==> src/rtl/fft_pkg.sv <==
// Shared definitions for the FFT write-back path: width defaults, FSM encoding
// and the complex-sample pair layout written back to sample memory.
package fft_pkg;

  localparam int ADDR_WIDTH_DEF = 12;
  localparam int DATA_WIDTH_DEF = 16;

  typedef enum logic [1:0] {
    ST_IDLE = 2'd0,
    ST_RUN  = 2'd1,
    ST_DONE = 2'd2
  } wb_state_e;

  // One complex sample is packed {re, im}; a butterfly result is two samples.
  typedef struct packed {
    logic signed [DATA_WIDTH_DEF-1:0] re;
    logic signed [DATA_WIDTH_DEF-1:0] im;
  } cplx_t;

  typedef struct packed {
    cplx_t a;
    cplx_t b;
  } cplx_pair_t;

  localparam int CPLX_W      = $bits(cplx_t);
  localparam int CPLX_PAIR_W = $bits(cplx_pair_t);

endpackage

==> src/rtl/fft_writeback_ctrl_if.sv <==
// Bus bundle between the address sequencer / butterfly pipeline (master side)
// and the write-back controller (slave side).
interface fft_writeback_ctrl_if #(
  parameter int ADDR_WIDTH = 12,
  parameter int DATA_WIDTH = 16
) ();

  // Handshake: every strobe here is valid-only with no back-pressure.
  // rd_issue, bf_valid and wr_en each qualify their payload for exactly the
  // cycle they are high; a payload is never held or retried by the receiver.
  logic                         rd_issue;
  logic [ADDR_WIDTH-1:0]        rd_addr_a;
  logic [ADDR_WIDTH-1:0]        rd_addr_b;
  logic                         bf_valid;
  logic signed [DATA_WIDTH-1:0] bf_a_re;
  logic signed [DATA_WIDTH-1:0] bf_a_im;
  logic signed [DATA_WIDTH-1:0] bf_b_re;
  logic signed [DATA_WIDTH-1:0] bf_b_im;
  logic                         wr_en;
  logic [ADDR_WIDTH-1:0]        wr_addr_a;
  logic [ADDR_WIDTH-1:0]        wr_addr_b;
  logic [2*DATA_WIDTH-1:0]      wr_data_a;
  logic [2*DATA_WIDTH-1:0]      wr_data_b;

  modport master (
    output rd_issue, rd_addr_a, rd_addr_b,
    output bf_valid, bf_a_re, bf_a_im, bf_b_re, bf_b_im,
    input  wr_en, wr_addr_a, wr_addr_b, wr_data_a, wr_data_b
  );

  modport slave (
    input  rd_issue, rd_addr_a, rd_addr_b,
    input  bf_valid, bf_a_re, bf_a_im, bf_b_re, bf_b_im,
    output wr_en, wr_addr_a, wr_addr_b, wr_data_a, wr_data_b
  );

endinterface

==> src/rtl/fft_addr_fifo.sv <==
// Synchronous FIFO holding in-flight butterfly address pairs; extra pointer
// MSB distinguishes full from empty. clr has priority over push/pop.
module fft_addr_fifo #(
  parameter int WIDTH = 24,
  parameter int DEPTH = 8
) (
  input  logic                       clk,
  input  logic                       rst_n,
  input  logic                       clr,
  input  logic                       push,
  input  logic                       pop,
  input  logic [WIDTH-1:0]           wdata,
  output logic [WIDTH-1:0]           rdata,
  output logic                       full,
  output logic                       empty,
  output logic [$clog2(DEPTH):0]     level
);

  localparam int IW = $clog2(DEPTH);

  logic [WIDTH-1:0] mem_q [DEPTH];
  logic [IW:0]      wr_ptr_q, wr_ptr_d;
  logic [IW:0]      rd_ptr_q, rd_ptr_d;

  // The caller only pushes on full when it pops in the same cycle, so the
  // slot being overwritten is the head that is read out this cycle.
  always_comb begin
    wr_ptr_d = wr_ptr_q;
    rd_ptr_d = rd_ptr_q;
    if (clr) begin
      wr_ptr_d = '0;
      rd_ptr_d = '0;
    end else begin
      if (push) wr_ptr_d = wr_ptr_q + 1'b1;
      if (pop)  rd_ptr_d = rd_ptr_q + 1'b1;
    end
  end

  always_ff @(posedge clk or negedge rst_n) begin
    if (!rst_n) begin
      wr_ptr_q <= '0;
      rd_ptr_q <= '0;
    end else begin
      wr_ptr_q <= wr_ptr_d;
      rd_ptr_q <= rd_ptr_d;
    end
  end

  always_ff @(posedge clk) begin
    if (push && !clr) mem_q[wr_ptr_q[IW-1:0]] <= wdata;
  end

  assign rdata = mem_q[rd_ptr_q[IW-1:0]];
  assign empty = (wr_ptr_q == rd_ptr_q);
  assign full  = (wr_ptr_q[IW] != rd_ptr_q[IW]) &&
                 (wr_ptr_q[IW-1:0] == rd_ptr_q[IW-1:0]);
  assign level = wr_ptr_q - rd_ptr_q;

endmodule

==> src/rtl/fft_writeback_ctrl.sv <==
// FFT write-back controller: queues read-address pairs, writes butterfly
// results back in place and counts pairs per stage. Optional FFT_WB_SCALE_EN
// halves every component (round half up) before it is written.
module fft_writeback_ctrl
  import fft_pkg::*;
#(
  parameter int ADDR_WIDTH = ADDR_WIDTH_DEF,
  parameter int DATA_WIDTH = DATA_WIDTH_DEF,
  parameter int FIFO_DEPTH = 8
) (
  input  logic                          clk,
  input  logic                          rst_n,
  input  logic                          stage_start,
  input  logic [ADDR_WIDTH-1:0]         pairs_per_stage,
  fft_writeback_ctrl_if.slave           bus,
  output logic                          busy,
  output logic                          stage_done,
  output logic [ADDR_WIDTH-1:0]         pair_count,
  output logic                          err_overflow,
  output logic                          err_underflow,
  output wb_state_e                     dbg_state,
  output logic [$clog2(FIFO_DEPTH):0]   dbg_fifo_level
);

  localparam int PAIR_AW = 2 * ADDR_WIDTH;
  localparam int DW2     = 2 * DATA_WIDTH;

  wb_state_e             state_q, state_d;
  logic [ADDR_WIDTH-1:0] pps_q, pps_d;
  logic [ADDR_WIDTH-1:0] cnt_q, cnt_d;
  logic                  wr_en_q, wr_en_d;
  logic [ADDR_WIDTH-1:0] wr_addr_a_q, wr_addr_a_d;
  logic [ADDR_WIDTH-1:0] wr_addr_b_q, wr_addr_b_d;
  logic [DW2-1:0]        wr_data_a_q, wr_data_a_d;
  logic [DW2-1:0]        wr_data_b_q, wr_data_b_d;
  logic                  ovf_q, ovf_d;
  logic                  unf_q, unf_d;

  logic                  fifo_push, fifo_pop, fifo_full, fifo_empty;
  logic [PAIR_AW-1:0]    fifo_rdata;
  logic                  active, target_hit;
  logic [ADDR_WIDTH-1:0] cnt_inc;

  function automatic logic [DATA_WIDTH-1:0] scale(input logic [DATA_WIDTH-1:0] x);
`ifdef FFT_WB_SCALE_EN
    // One guard bit keeps +max + 1 from wrapping before the arithmetic shift.
    logic signed [DATA_WIDTH:0] t;
    t = {x[DATA_WIDTH-1], x} + {{DATA_WIDTH{1'b0}}, 1'b1};
    scale = DATA_WIDTH'(t >>> 1);
`else
    scale = x;
`endif
  endfunction

  fft_addr_fifo #(
    .WIDTH (PAIR_AW),
    .DEPTH (FIFO_DEPTH)
  ) u_fifo (
    .clk   (clk),
    .rst_n (rst_n),
    .clr   (stage_start),
    .push  (fifo_push),
    .pop   (fifo_pop),
    .wdata ({bus.rd_addr_a, bus.rd_addr_b}),
    .rdata (fifo_rdata),
    .full  (fifo_full),
    .empty (fifo_empty),
    .level (dbg_fifo_level)
  );

  // stage_start owns the cycle it arrives in: the FIFO is being cleared, so
  // no push, pop or error is recorded alongside it.
  always_comb begin
    active     = (state_q == ST_RUN) && !stage_start;
    target_hit = (cnt_q == pps_q);
    cnt_inc    = cnt_q + 1'b1;
    fifo_pop   = active && bus.bf_valid && !fifo_empty && !target_hit;
    fifo_push  = active && bus.rd_issue && (!fifo_full || fifo_pop);
  end

  always_comb begin
    state_d     = state_q;
    pps_d       = pps_q;
    cnt_d       = cnt_q;
    wr_en_d     = 1'b0;
    wr_addr_a_d = wr_addr_a_q;
    wr_addr_b_d = wr_addr_b_q;
    wr_data_a_d = wr_data_a_q;
    wr_data_b_d = wr_data_b_q;
    ovf_d       = ovf_q | (active && bus.rd_issue && fifo_full && !fifo_pop);
    unf_d       = unf_q | (active && bus.bf_valid && fifo_empty);

    if (stage_start) begin
      state_d = ST_RUN;
      pps_d   = pairs_per_stage;
      cnt_d   = '0;
    end else begin
      unique case (state_q)
        ST_IDLE: state_d = ST_IDLE;
        ST_RUN: begin
          if (fifo_pop) begin
            wr_en_d     = 1'b1;
            wr_addr_a_d = fifo_rdata[PAIR_AW-1:ADDR_WIDTH];
            wr_addr_b_d = fifo_rdata[ADDR_WIDTH-1:0];
            wr_data_a_d = {scale(bus.bf_a_re), scale(bus.bf_a_im)};
            wr_data_b_d = {scale(bus.bf_b_re), scale(bus.bf_b_im)};
            cnt_d       = cnt_inc;
            if (cnt_inc == pps_q) state_d = ST_DONE;
          end else if (target_hit) begin
            state_d = ST_DONE;
          end
        end
        ST_DONE: state_d = ST_IDLE;
        default: state_d = ST_IDLE;
      endcase
    end
  end

  always_ff @(posedge clk or negedge rst_n) begin
    if (!rst_n) begin
      state_q     <= ST_IDLE;
      pps_q       <= '0;
      cnt_q       <= '0;
      wr_en_q     <= 1'b0;
      wr_addr_a_q <= '0;
      wr_addr_b_q <= '0;
      wr_data_a_q <= '0;
      wr_data_b_q <= '0;
      ovf_q       <= 1'b0;
      unf_q       <= 1'b0;
    end else begin
      state_q     <= state_d;
      pps_q       <= pps_d;
      cnt_q       <= cnt_d;
      wr_en_q     <= wr_en_d;
      wr_addr_a_q <= wr_addr_a_d;
      wr_addr_b_q <= wr_addr_b_d;
      wr_data_a_q <= wr_data_a_d;
      wr_data_b_q <= wr_data_b_d;
      ovf_q       <= ovf_d;
      unf_q       <= unf_d;
    end
  end

  assign bus.wr_en      = wr_en_q;
  assign bus.wr_addr_a  = wr_addr_a_q;
  assign bus.wr_addr_b  = wr_addr_b_q;
  assign bus.wr_data_a  = wr_data_a_q;
  assign bus.wr_data_b  = wr_data_b_q;
  assign busy           = (state_q != ST_IDLE);
  assign stage_done     = (state_q == ST_DONE);
  assign pair_count     = cnt_q;
  assign err_overflow   = ovf_q;
  assign err_underflow  = unf_q;
  assign dbg_state      = state_q;

endmodule

==> src/flat_wrapper.sv <==
// flat-port wrapper written by rule: the top's interface ports become plain ports
module fft_writeback_ctrl_flat import fft_pkg::*;
#(
  parameter int ADDR_WIDTH = ADDR_WIDTH_DEF,
  parameter int DATA_WIDTH = DATA_WIDTH_DEF,
  parameter int FIFO_DEPTH = 8
)
  (clk, rst_n, stage_start, pairs_per_stage, busy, stage_done, pair_count, err_overflow, err_underflow, dbg_state, dbg_fifo_level, bus_rd_issue, bus_rd_addr_a, bus_rd_addr_b, bus_bf_valid, bus_bf_a_re, bus_bf_a_im, bus_bf_b_re, bus_bf_b_im, bus_wr_en, bus_wr_addr_a, bus_wr_addr_b, bus_wr_data_a, bus_wr_data_b);
  fft_writeback_ctrl_if #(.ADDR_WIDTH(ADDR_WIDTH), .DATA_WIDTH(DATA_WIDTH)) bus_i ();
  input  logic clk;
  input  logic rst_n;
  input  logic stage_start;
  input  logic [ADDR_WIDTH-1:0] pairs_per_stage;
  output logic busy;
  output logic stage_done;
  output logic [ADDR_WIDTH-1:0] pair_count;
  output logic err_overflow;
  output logic err_underflow;
  output wb_state_e dbg_state;
  output logic [$clog2(FIFO_DEPTH):0] dbg_fifo_level;
  input wire logic [$bits(bus_i.rd_issue)-1:0] bus_rd_issue;
  input wire logic [$bits(bus_i.rd_addr_a)-1:0] bus_rd_addr_a;
  input wire logic [$bits(bus_i.rd_addr_b)-1:0] bus_rd_addr_b;
  input wire logic [$bits(bus_i.bf_valid)-1:0] bus_bf_valid;
  input wire logic [$bits(bus_i.bf_a_re)-1:0] bus_bf_a_re;
  input wire logic [$bits(bus_i.bf_a_im)-1:0] bus_bf_a_im;
  input wire logic [$bits(bus_i.bf_b_re)-1:0] bus_bf_b_re;
  input wire logic [$bits(bus_i.bf_b_im)-1:0] bus_bf_b_im;
  output wire logic [$bits(bus_i.wr_en)-1:0] bus_wr_en;
  output wire logic [$bits(bus_i.wr_addr_a)-1:0] bus_wr_addr_a;
  output wire logic [$bits(bus_i.wr_addr_b)-1:0] bus_wr_addr_b;
  output wire logic [$bits(bus_i.wr_data_a)-1:0] bus_wr_data_a;
  output wire logic [$bits(bus_i.wr_data_b)-1:0] bus_wr_data_b;
  assign bus_i.rd_issue = bus_rd_issue;
  assign bus_i.rd_addr_a = bus_rd_addr_a;
  assign bus_i.rd_addr_b = bus_rd_addr_b;
  assign bus_i.bf_valid = bus_bf_valid;
  assign bus_i.bf_a_re = bus_bf_a_re;
  assign bus_i.bf_a_im = bus_bf_a_im;
  assign bus_i.bf_b_re = bus_bf_b_re;
  assign bus_i.bf_b_im = bus_bf_b_im;
  assign bus_wr_en = bus_i.wr_en;
  assign bus_wr_addr_a = bus_i.wr_addr_a;
  assign bus_wr_addr_b = bus_i.wr_addr_b;
  assign bus_wr_data_a = bus_i.wr_data_a;
  assign bus_wr_data_b = bus_i.wr_data_b;
  fft_writeback_ctrl #(.ADDR_WIDTH(ADDR_WIDTH), .DATA_WIDTH(DATA_WIDTH), .FIFO_DEPTH(FIFO_DEPTH)) u_core (.clk(clk), .rst_n(rst_n), .stage_start(stage_start), .pairs_per_stage(pairs_per_stage), .bus(bus_i), .busy(busy), .stage_done(stage_done), .pair_count(pair_count), .err_overflow(err_overflow), .err_underflow(err_underflow), .dbg_state(dbg_state), .dbg_fifo_level(dbg_fifo_level));
endmodule
==> config.mk <==
export PLATFORM = asap7
export DESIGN_NAME = fft_writeback_ctrl_flat
export DESIGN_NICKNAME = d
export VERILOG_FILES = /design/src/rtl/fft_pkg.sv /design/src/rtl/fft_writeback_ctrl_if.sv /design/src/rtl/fft_addr_fifo.sv /design/src/rtl/fft_writeback_ctrl.sv /design/src/flat_wrapper.sv
export SDC_FILE = /design/constraint.sdc
export NUM_CORES = 1
export LEC_CHECK = 0
export BUFFER_PORTS_ARGS = -buffer_cell BUFx2_ASAP7_75t_R
export CAP_MARGIN = 10
export CORE_MARGIN = 1
export CORE_UTILIZATION = 30
export CORNER = BC
export DETAILED_ROUTE_END_ITERATION = 6
export GPL_ROUTABILITY_DRIVEN = 1
export HOLD_SLACK_MARGIN = 3.0
export PLACE_DENSITY = 0.48
export SYNTH_ARGS = -nofsm -noshare
export SYNTH_HDL_FRONTEND = slang
export SYNTH_HIERARCHICAL = 1
export SYNTH_MINIMUM_KEEP_SIZE = 0
export SYNTH_SLANG_ARGS = --single-unit
==> constraint.sdc <==
# times in ps, capacitances in fF
create_clock -name clk -period 520 [get_ports clk]
set_input_delay 52 -clock clk [delete_from_list [all_inputs] [get_ports clk]]
set_output_delay 52 -clock clk [all_outputs]
set_load 0.5 [all_outputs]
==> results.txt, run 1 <==
- For this run, the detailed router's first-pass iteration total came to 4.
- Final hold viol count: 0
- First-iteration detailed-routing DRC count: 268
- The die covers 850 um^2.
* Share of the yosys chip area belonging to registers: 46.7%
* Path type of the worst min-delay path: in2reg
- Remaining global-route overflow: 0
- The largest total area in the synthesized netlist belongs to DFFHQNx1_ASAP7_75t_R.
- In the routed layout, each cell is associated on average with a via count of 6.59.
* Count of nets after finishing: 2080
* Post-route worst setup slack: 116 ps
- Placed inst area: 240 um^2
- Counting flops with an async set or reset pin after synthesis yields a share of 39.4%.
* CTS buffer count: 19
* Number of violations of the max-capacitance limit: 0
- Setup violations remaining at the end of the flow were counted as 0.
* Pin count of the biggest net entering global routing: 103
- Kind of capture point of the worst setup path: primary output
- Number of global-route vias before repair: 13461
- Number of clock sinks: 317
* Dominant combinational cell family by area after synthesis: compound AO/OA/AOI/OAI gates
- Reported leakage power: 0.152 uW
* Post-Synthesis Mean Instance Area: 0.136 um^2
- The mapped netlist covers 221 um^2.
- After clock tree synthesis, the clock-pin slew on the worst setup and hold paths is 15 ps.
- Via count: 14746
- Final standard cell area without fillers: 253 um^2
- Maximum fanout along the worst path: 49
- Detail-routed net length per standard cell: 2.29 um
* Vertical die dimension: 29.2 um
* Number of gates resized after cts: 0
* Starting Density: 30.2%
- Area inside the core boundary: 732 um^2
- The worst setup path is launched from a register.
* Critical path, cell by cell: BUFx3 > INVx2 > NAND2x1 > FAx1 > INVx1 > BUFx2
- Detailed placement finished with a half-perimeter wire length of 3310 um.
- Between clock sinks in the finished design, the worst skew comes to 6.87 ps.
- Setup_tns: 0 ps
- Routed Antenna Nets: 0
* Data required time of the worst path: 468 ps
* Worst Max-Slew Pin Slew: 179 ps
- Setup repair after global routing left no endpoint under its margin.
- Gate count of the mapped netlist: 1623
- The run finished with clean final reports.
- The count of buffers added on input and output ports is 215.
* Category of the most critical setup path: reg2out
* H-tree Lvls: 1
- In this run the deepest clock path goes through 3 buffers.
- First-pass GRT wire length: 7760 um
- The worst pin sits at a relative slew slack of 44.0%.
- Clock tree from TritonCTS: done
- For this run, the leading register cell type out of synthesis is DFFHQNx1_ASAP7_75t_R.
- After synthesis, the largest area contributor takes up 25.3% of total cell area.
- Worst-Skew Late Latency: 69 ps
* Buffer type at the clock tree root: BUFx8_ASAP7_75t_R
* Start point of the critical path: u_core/u_fifo/rd_ptr_q[0]
- Fin crit period: 404 ps
* Post-detailed-routing wire length: 5120 um
- Yosys printed 34 warnings.
* Xor and xnor fraction of the mapped netlist area: 2.62%
- Power spread over the standard cell area amounts to 10100 nW/um^2.
- The synthesized netlist devotes 0.0923% of its cell area to adder and majority cells.
- Global routing consumed, over all layers together, 7.04% of the routing resources.
- Rows: 100
- IR analysis of the VDD net gives a maximum drop of 4.17 mV.
* Post-synthesis sequential element count: 317
- Launch point of the worst hold path: bus_bf_a_re[0]
- Data arrives at the worst endpoint at 352 ps.
* CP peak stage delay: 63 ps
* Simple-gate share of the synthesized area: 20.0%
* Count of boundary I/O pins: 216
- Placer's final routability congestion estimate: 0.538
- Critical register-to-register path startpoint: u_core/u_fifo/wr_ptr_q[2]
- Counting instances, the worst hold path has a depth of 3.
* Highest attainable clock frequency: 2470 MHz
- Area grow syn2layout: 14.3%
* Horizontal extent of the die: 29.2 um
- Cell with the largest stage delay on the worst path: INVx2_ASAP7_75t_R
- Proportion of layout cells with a drive suffix above 1: 37.6%
- # diodes: 0
- The number of slew-limit violations in the final report was 0.
* Worst r2r path cells: 13
- Drt drc: 0
* Count of distinct cell types in the synthesized netlist: 39
* Top post-synthesis cells by area: DFFHQNx1_ASAP7_75t_R 25%, DFFASRHQNx1_ASAP7_75t_R 21%, AO21x1_ASAP7_75t_R 9.1%, NAND2x1_ASAP7_75t_R 6.9%, OA21x2_ASAP7_75t_R 5.9%
- Share of the synthesized area in compound gates (AO/OA/AOI/OAI): 21.0%
- Before CTS, the worst setup slack after placement is 117 ps.
- Of the available clock period, the critical path in the final layout requires 77.7%.
- The filler cells instantiated in the layout total 3430.
-- cell usage in the layout, fill, tap and decap left out, drive strengths merged, types with 7 or more instances in the layout --
cell / count
OAI21: 30
OA211: 76
OR3: 35
AND2: 108
AO21: 229
DFFHQN: 192
INV: 207
XNOR2: 30
TIEHI: 125
OA21: 127
AND3: 15
NAND2: 174
BUF: 341
NOR2: 109
AND4: 7
OR2: 28
DFFASRHQN: 125
-- stage by stage --
stage / std cells / hold slack, ps / utilization (%) / power, uW
after global routing: 2238 / 3.03 / 34.6 / 2650
after floorplan: 1746 / 35.1 / - / 1640
after global placement: 2124 / 44.9 / 32.7 / 1860
after CTS: 2230 / 3.14 / 34.5 / 2590
final: 2238 / 6.35 / 34.6 / 2560
after detailed placement: 2124 / 44.8 / 32.7 / 1870
-- final timing paths --
check	to	slack (ps)
setup / recovery	dbg_fifo_level[1]	116
hold / removal	u_core/bus.wr_data_a[16]	6
setup reg to reg	u_core/u_fifo/mem_q[7][8]	116
hold reg to reg	u_core/u_fifo/mem_q[7][17]	45
max in group asynchronous	u_core/bus.wr_data_a[10]	390
min in group asynchronous	u_core/pps_q[10]	10
-- synth_stat cells, drive strengths merged (7+ instances only) --
master     number
AO21          229
INV           197
DFFHQN        192
NAND2         174
OA21          127
DFFASRHQN     125
BUF           110
NOR2          109
AND2          108
OA211          76
OR3            35
OAI21          30
XNOR2          30
OR2            28
AND3           15
AND4            7
-- critical path: cells and delay by family, from the launching register on --
| family | cells | cell delay [ps] |
|---|---|---|
| buffers and inverters | 4 | 126 |
| DFF | 1 | 45 |
| adders and majority gates | 1 | 37 |
| and+or+nand+nor | 1 | 30 |
-- registers in the layout (all words and copies together) (netlist names) --
signal and flops:
u_core/pps_q 12, u_core/bus.wr_addr_b 12, u_core/u_fifo/mem_q 192, u_core/dbg_state 2, u_core/err_underflow 1, u_core/bus.wr_addr_a 12, u_core/bus.wr_en 1, u_core/err_overflow 1
u_core/bus.wr_data_b 32, u_core/u_fifo/wr_ptr_q 4, u_core/bus.wr_data_a 32, u_core/pair_count 12, u_core/u_fifo/rd_ptr_q 4
-- layout make-up --
type | count | area [um^2] | share of cell area, %
clock buffers | 24 | 6.55 | 2.59
repair buffers | 317 | 23.9 | 9.45
clock inverters | 10 | 0.919 | 0.363
well taps | 251 | 7.32 | 2.89
multi-input cells | 997 | 96.6 | 38.2
flip-flops and latches | 317 | 103 | 40.9
tie cells | 125 | 5.47 | 2.16
inverters | 197 | 8.82 | 3.49
-- report_power, final --
group / total [uW] / internal (uW) / switching [uW]
registers: 1200 / 1120 / 78.1
clock network: 716 / 366 / 349
logic: 645 / 372 / 273
total: 2560 / 1860 / 700
-- cell families (layout without fill, tap and decap cells) --
| group | count (synthesis) | in the layout |
|---|---|---|
| and+or+nand+nor | 493 | 493 |
| AOI/OAI and AO/OA | 467 | 467 |
| DFF | 317 | 317 |
| buffers and inverters | 307 | 548 |
| xor gates and xnor gates | 36 | 36 |
| other | 2 | 125 |
| adders and majority gates | 1 | 1 |
-- timing repair --
item                                   in CTS  in global routing
hold buffers                               72                  8
setup buffers                               0                  0
endpoints found under the hold margin     116                  8
-- per-layer routing --
metal	wire, um	track usage, %	vias up	share of wire (%)
M7	0	0	-	0
M6	0	0	0	0
M5	145	1.41	0	2.8
M4	306	1.44	133	6.0
M3	2280	13.3	586	45
M2	2390	18.4	8228	47
M1	-	-	5799	-
No activity file was read; power rests on OpenSTA's default activity.
==> inputs of run 2 (changes only) <==
Settings changed: ABC_AREA set to 1, PLACE_DENSITY 0.48 to 0.49.
Clock period 520 ps to 330 ps, I/O delays scaled along.
==> results.txt, run 2 <==
- The congestion estimate from routability-driven global placement came to 0.540.
- Area inside the core boundary: 821 um^2
- Ratio of final minimum period to clock period: 96.7%
- Share of the yosys chip area belonging to registers: 41.7%
- Total die area: 944 um^2
- 0 antenna diodes ended up in the layout.
- Final hold analysis gives a worst-case slack of 9.28 ps.
- The floorplan step set the die width to 30.7 um.
- The most common cell in the synthesized netlist is NOR2x1_ASAP7_75t_R.
* Worst vdd rail ir drop: 4.82 mV
- The run finished with clean final reports.
- Fin crit period: 319 ps
* Relative slew slack: 26.6%
* Power density normalized to cell area: 14200 nW/um^2
* GRT Resource Usage Total: 7.46%
- Data required time of the worst path: 392 ps
- Average vias per placed instance: 6.13
- Synthesis Warnings: 34
- Proportion of register bits with asynchronous set or reset after synthesis: 39.4%
- Number of violations of the max-capacitance limit: 0
- The share of synthesized area in the top cell type comes to 22.6%.
- Derived from the worst setup path, the maximum achievable clock frequency is 3130 MHz.
- For the pin with the worst max-slew slack, the measured transition is 235 ps.
- Register clock-pin slew on the reported worst setup and hold paths: 14 ps
- Rows: 106
- Summing internal, switching and leakage power gives 4370 uW.
- Wires add up to 5950 um.
* Number of filler instances in the final layout: 4172
* Leading cell type in the layout, fill and taps excluded: BUFx2_ASAP7_75t_R
- Max FFs per register: 192
- TritonCTS created 20 clock buffers.
- Area grow syn2layout: 24.1%
- The routed layout has 17530 vias.
- Count of nets after finishing: 2685
- Total standard cell area after synthesis: 248 um^2
* Setup Viol. Count Final: 0
* Kind of capture point of the worst setup path: register
- Gate count of the mapped netlist: 1945
- Worst Path Arrival: 381 ps
- The number of hold-slack violations in the final timing report came to 0.
- Slew Limit Fails: 0
* Number of clock sinks: 317
- Buffers from clock root to sink, at most: 3
- In the synthesized netlist, the cells that appear most often are 384 x NOR2x1_ASAP7_75t_R, 295 x INVx1_ASAP7_75t_R, 207 x OAI21x1_ASAP7_75t_R, 192 x DFFHQNx1_ASAP7_75t_R.
* First-pass iteration count of the detailed router: 4
- Clock tree from TritonCTS: done
- Routed Antenna Nets: 0
* Count of distinct cell types in the synthesized netlist: 32
* First-iteration detailed-routing DRC count: 250
- The die is 30.7 um tall.
- The library cells used most frequently in the layout, excluding fill and tap cells, are 526 x BUFx2_ASAP7_75t_R, 348 x NOR2x1_ASAP7_75t_R, 295 x INVx1_ASAP7_75t_R.
- Fin cells: 2859
- Starting Density: 30.2%
* Count of placed standard cells including taps: 2504
- Setup repair after global routing left no endpoint under its margin.
- Maximum fanout along the worst path: 48
- In this run the count of I/O pins placed on the die edge is 216.
- In this run the number of H-tree levels came out at 1.
- For this run, the leading register cell type out of synthesis is DFFHQNx1_ASAP7_75t_R.
- Number of global-route vias before repair: 16858
- In this run the worst hold path is classified as in2reg.
- Detail-routed net length per standard cell: 2.08 um
- Detailed placement HPWL: 4020 um
- Remaining global-route overflow: 0
* Area leader, netlist: DFFHQNx1_ASAP7_75t_R
- Port Buffer Count: 215
- Proportion of layout cells with a drive suffix above 1: 37.1%
- Pin count of the biggest net entering global routing: 97
* Reported leakage power: 0.181 uW
* Category of the most critical setup path: reg2reg
* Post-Synthesis Mean Instance Area: 0.127 um^2
- Startpoint class of the critical path: register
* First-pass GRT wire length: 9050 um
- Across the routed clock network, the largest skew measured is 7.94 ps.
- In this run, synthesis produced a sequential element count of 317.
* Buffer type at the clock tree root: BUFx8_ASAP7_75t_R
- Drt drc: 0
* Top post-synthesis cells by area: DFFHQNx1_ASAP7_75t_R 23%, DFFASRHQNx1_ASAP7_75t_R 19%, NOR2x1_ASAP7_75t_R 14%, OAI21x1_ASAP7_75t_R 9.7%, AO21x1_ASAP7_75t_R 5.5%
* Worst-Skew Late Latency: 71 ps
-- run 2: final timing paths --
kind / slack (ps) / start / endpoint / cells after the start
worst max-delay path: 11 / u_core/u_fifo/rd_ptr_q[2] / u_core/u_fifo/mem_q[1][3] / 15
worst min register to register: 44 / u_core/pair_count[10] / u_core/pair_count[10] / 1
min in group asynchronous: 18 / rst_n / u_core/bus.wr_data_a[4] / 5
worst max register to register: 11 / u_core/u_fifo/rd_ptr_q[2] / u_core/u_fifo/mem_q[1][3] / 15
max in group asynchronous: 241 / rst_n / u_core/bus.wr_data_a[10] / 5
worst min-delay path: 9 / bus_rd_addr_a[11] / u_core/u_fifo/mem_q[0][23] / 5
-- run 2: where the power goes --
part           switching [uW]  leakage, uW  internal [uW]
Combinational             521        0.131            718
Clock                     557      0.00790            653
Sequential                175       0.0421           1750
-- run 2: metrics by stage --
stage	setup TNS [ps]	utilization (%)	area [um^2]	worst slack, ps
after floorplan	-2411	-	256	-29.5
after global placement	0	33.6	275	7.95
after detailed placement	0	33.6	275	8.32
after CTS	0	37.3	306	7.48
after global routing	0	37.4	307	0.316
final	0	37.4	307	10.9
-- run 2: layer usage --
metal  wire length, um  track usage [%]
M7                   0                0
M6                   0                0
M5                 132             1.16
M4                 374             1.41
M3                2800             15.1
M2                2640             18.5
-- run 2: area by class of cell --
type,instances,area (um^2),share of cell area [%]
Multi-Input combinational cell,1214,123,39.9
Tap cell,266,7.76,2.52
Inverter,302,13.4,4.37
Sequential cell,317,103,33.6
Tie cell,125,5.47,1.78
Clock buffer,27,7.51,2.44
Clock inverter,9,0.656,0.214
Timing Repair Buffer,599,46.5,15.1
-- run 2: critical path: stages, from the launching register on --
cell and delay [ps]:
DFFASRHQNx1_ASAP7_75t_R 57, INVx4_ASAP7_75t_R 10, NOR2x1_ASAP7_75t_R 11, NOR2x1_ASAP7_75t_R 11, AND4x1_ASAP7_75t_R 27, INVx1_ASAP7_75t_R 9
NAND3x1_ASAP7_75t_R 16, AOI21x1_ASAP7_75t_R 13, OA21x2_ASAP7_75t_R 24, INVx2_ASAP7_75t_R 8, NOR2x2_ASAP7_75t_R 10, NAND2x2_ASAP7_75t_R 15
BUFx3_ASAP7_75t_R 18, BUFx24_ASAP7_75t_R 18, OA21x2_ASAP7_75t_R 30, NOR2x2_ASAP7_75t_R 8
-- run 2: logic make-up after synthesis --
kind of cell | after synthesis | share of synthesized area [%]
AND/OR/NAND/NOR | 712 | 26.7
AO/OA/AOI/OAI | 474 | 19.9
buffers and inverters | 412 | 9.70
flip-flops | 317 | 41.7
XOR/XNOR | 27 | 1.75
other | 2 | 0.0353
adder cells (fa/ha/maj) | 1 | 0.0824
-- run 2: timing repair --
action	CTS	global route
endpoints found under the hold margin	321	0
hold buffers	311	0
setup buffers	0	8
resized for setup	0	2
setup endpoints to repair	0	98
==> inputs of run 3 (changes only) <==
Settings changed: CAP_MARGIN 10 to unset, CTS_BUF_LIST set to BUFx8_ASAP7_75t_R BUFx16f_ASAP7_75t_R.
==> results.txt, run 3 (synthesis results as in run 2) <==
- Counting cells, the worst reg-to-reg path comes to 12.
- The min-delay analysis places its worst path in the category in2reg.
- The number of slew-limit violations in the final report is 0.
* Number of filler instances in the final layout: 4174
- Status: completed
- The startpoint identified for the worst hold timing path is pairs_per_stage[11].
- The worst hold path was traced through 5 stages.
- Buffer type at the clock tree root: BUFx8_ASAP7_75t_R
- Cell with the largest stage delay on the worst path: DFFASRHQNx1_ASAP7_75t_R
- Max-cap violations in this run came to 0.
- Most frequent cells in the layout: 525 x BUFx2_ASAP7_75t_R, 348 x NOR2x1_ASAP7_75t_R, 297 x INVx1_ASAP7_75t_R
- The via count of the first global-routing pass was 16857.
- Once detail routing completed, the nets flagged for antenna violations numbered 0.
- Drt drc: 0
* Area grow syn2layout: 23.9%
- For the final database, setup skew stands at 7.94 ps.
- Along the worst path, the maximum fanout reaches 56.
- The first detailed-routing pass ran for 4 iterations.
* # diodes: 0
- Category of cells accounting for the largest share of critical-path delay: buffers and inverters
- Post-detailed-routing wire length: 5960 um
- Routability-driven placement finished with a final weighted congestion of 0.540.
- The HPWL after detailed placement is 4020 um.
- Pin count of the biggest net entering global routing: 97
* Remaining global-route overflow: 0
* First-pass GRT wire length: 9050 um
- The worst setup path is captured at a register.
* Worst Max-Slew Pin Slew: 245 ps
* Area inside the core boundary: 821 um^2
* Port Buffer Count: 215
- In this run the vertical extent of the chip is 30.7 um.
* Utilization after layout: 37.4%
- In this run the power density over the cells is 14100 nW/um^2.
* Proportion of layout cells with a drive suffix above 1: 37.1%
- Among the stages of the critical path, the cell type that occurs most often is NOR2x1_ASAP7_75t_R.
* Highest attainable clock frequency: 3140 MHz
- Buffers inserted during clock tree synthesis total 20.
- Total die area: 944 um^2
- Relative slew slack: 23.4%
- The clock reaches the later pin of the worst-skew pair after 71 ps.
- Rows: 106
* Ratio of final minimum period to clock period: 96.5%
* Worst Path Arrival: 370 ps
* Setup repair after global routing missed its margin: no
- Horizontal extent of the die: 30.7 um
* Critical path, cell by cell: INVx4 > NOR2x1 > NOR2x1 > AND4x1 > INVx1 > NAND3x1 > AOI21x1 > BUFx6f > BUFx4f > NOR2x1 > AO21x1 > BUFx2
* CP peak stage delay: 57 ps
* Number of clock sinks: 317
- The register with the most flip-flops in the layout has 192 of them.
- The number of hold-slack violations in the final timing report came to 0.
- CTS built an H-tree with a depth of 1.
- The worst register-to-register path ends at u_core/bus.wr_data_a[21].
- Global routing consumed, over all layers together, 7.47% of the routing resources.
* Buffers from clock root to sink, at most: 3
* Clock tree from TritonCTS: done
- STA classifies the critical path startpoint as a register.
* Endpoint of the worst hold-timing path: u_core/pps_q[11]
- Fin crit period: 318 ps
* Leading cell type in the layout, fill and taps excluded: BUFx2_ASAP7_75t_R
* Register clock-pin slew on the reported worst setup and hold paths: 13 ps
- Detail-routed net length per standard cell: 2.08 um
* Category of the most critical setup path: reg2reg
* Buf+Inv Stages, Crit Path: 5
- The initial utilization of the core area, before any placement, comes to 30.2%.
* Via count: 17511
- Reported leakage power: 0.181 uW
- Setup Viol. Count Final: 0
* Critical register-to-register path startpoint: u_core/u_fifo/rd_ptr_q[2]
* Average vias per placed instance: 6.12
- Flop-to-flop setup slack: 12 ps
- The net count of the finished layout is 2685.
- STA puts the critical path data required time at 382 ps.
- After the first detailed-routing iteration, the DRC count stood at 240.
- Hold timing on the final database bottoms out at a slack of 9.65 ps.
* Worst vdd rail ir drop: 4.82 mV
* Count of boundary I/O pins: 216
run 3: changes by cell type in the layout (fill, tap and decap cells not counted), sizes merged:
cell  previous run  this run
INV            311       314
BUF            626       623
run 3: worst reg2reg max path: cells and delay by family, from the launching register on:
family	cells	stage delay, ps
buf+inv	5	101
flops	1	57
compound gates	2	28
simple gates	5	116
run 3: worst max-delay path by stage:
stage                              startpoint                   endpoint  slack (ps)  depth (start not counted)
detailed placement  u_core/u_fifo/rd_ptr_q[2]  u_core/u_fifo/mem_q[1][9]           8                         16
CTS                 u_core/u_fifo/rd_ptr_q[2]  u_core/u_fifo/mem_q[1][9]           7                         16
finish              u_core/u_fifo/rd_ptr_q[2]   u_core/bus.wr_data_a[21]          12                         12
floorplan           u_core/u_fifo/wr_ptr_q[2]  u_core/u_fifo/mem_q[1][0]         -30                         18
global route        u_core/u_fifo/rd_ptr_q[2]  u_core/u_fifo/mem_q[5][9]         0.3                         16
global placement    u_core/u_fifo/rd_ptr_q[2]  u_core/u_fifo/mem_q[1][9]           8                         16
run 3: metrics by stage:
| stage | setup slack, ps | instance area (um^2) | instances | TNS, ps | total power, uW |
|---|---|---|---|---|---|
| 3_5_place_dp | 8.32 | 275 | 2504 | 0 | 3000 |
| 3_3_place_gp | 7.95 | 275 | 2504 | 0 | 3000 |
| 5_1_grt | 0.321 | 307 | 2859 | 0 | 4480 |
| 2_1_floorplan | -29.5 | 256 | 2068 | -2411 | 2640 |
| 6_report | 11.5 | 307 | 2859 | 0 | 4330 |
| 4_1_cts | 7.49 | 306 | 2851 | 0 | 4360 |
run 3: layout make-up:
cell class,count,area [um^2],area share [%]
clock buffers,24,6.97,2.27
clock inverters,12,0.802,0.261
inverters,302,13.4,4.38
multi-input cells,1214,123,40.0
flip-flops and latches,317,103,33.7
well taps,266,7.76,2.53
tie cells,125,5.47,1.78
repair buffers,599,46.5,15.1
run 3: metal layers:
metal  vias up  GRT usage (%)  wire length [um]
M7           -              0                 0
M6           0              0                 0
M5           0           1.16               132
M4         126           1.41               363
M3         578           15.1              2800
M2        9731           18.6              2660
M1        7076              -                 -
run 3: what timing repair did:
item / 4_1_cts / 5_1_grt
setup buffers: 0 / 8
endpoints found under the setup margin: 0 / 98
hold endpoints to repair: 321 / 0
hold buffers: 311 / 0
gates resized for setup: 0 / 2
run 3: report_power, final:
| part | internal (uW) | switching [uW] |
|---|---|---|
| Combinational | 718 | 522 |
| Clock | 610 | 558 |
| Sequential | 1750 | 175 |
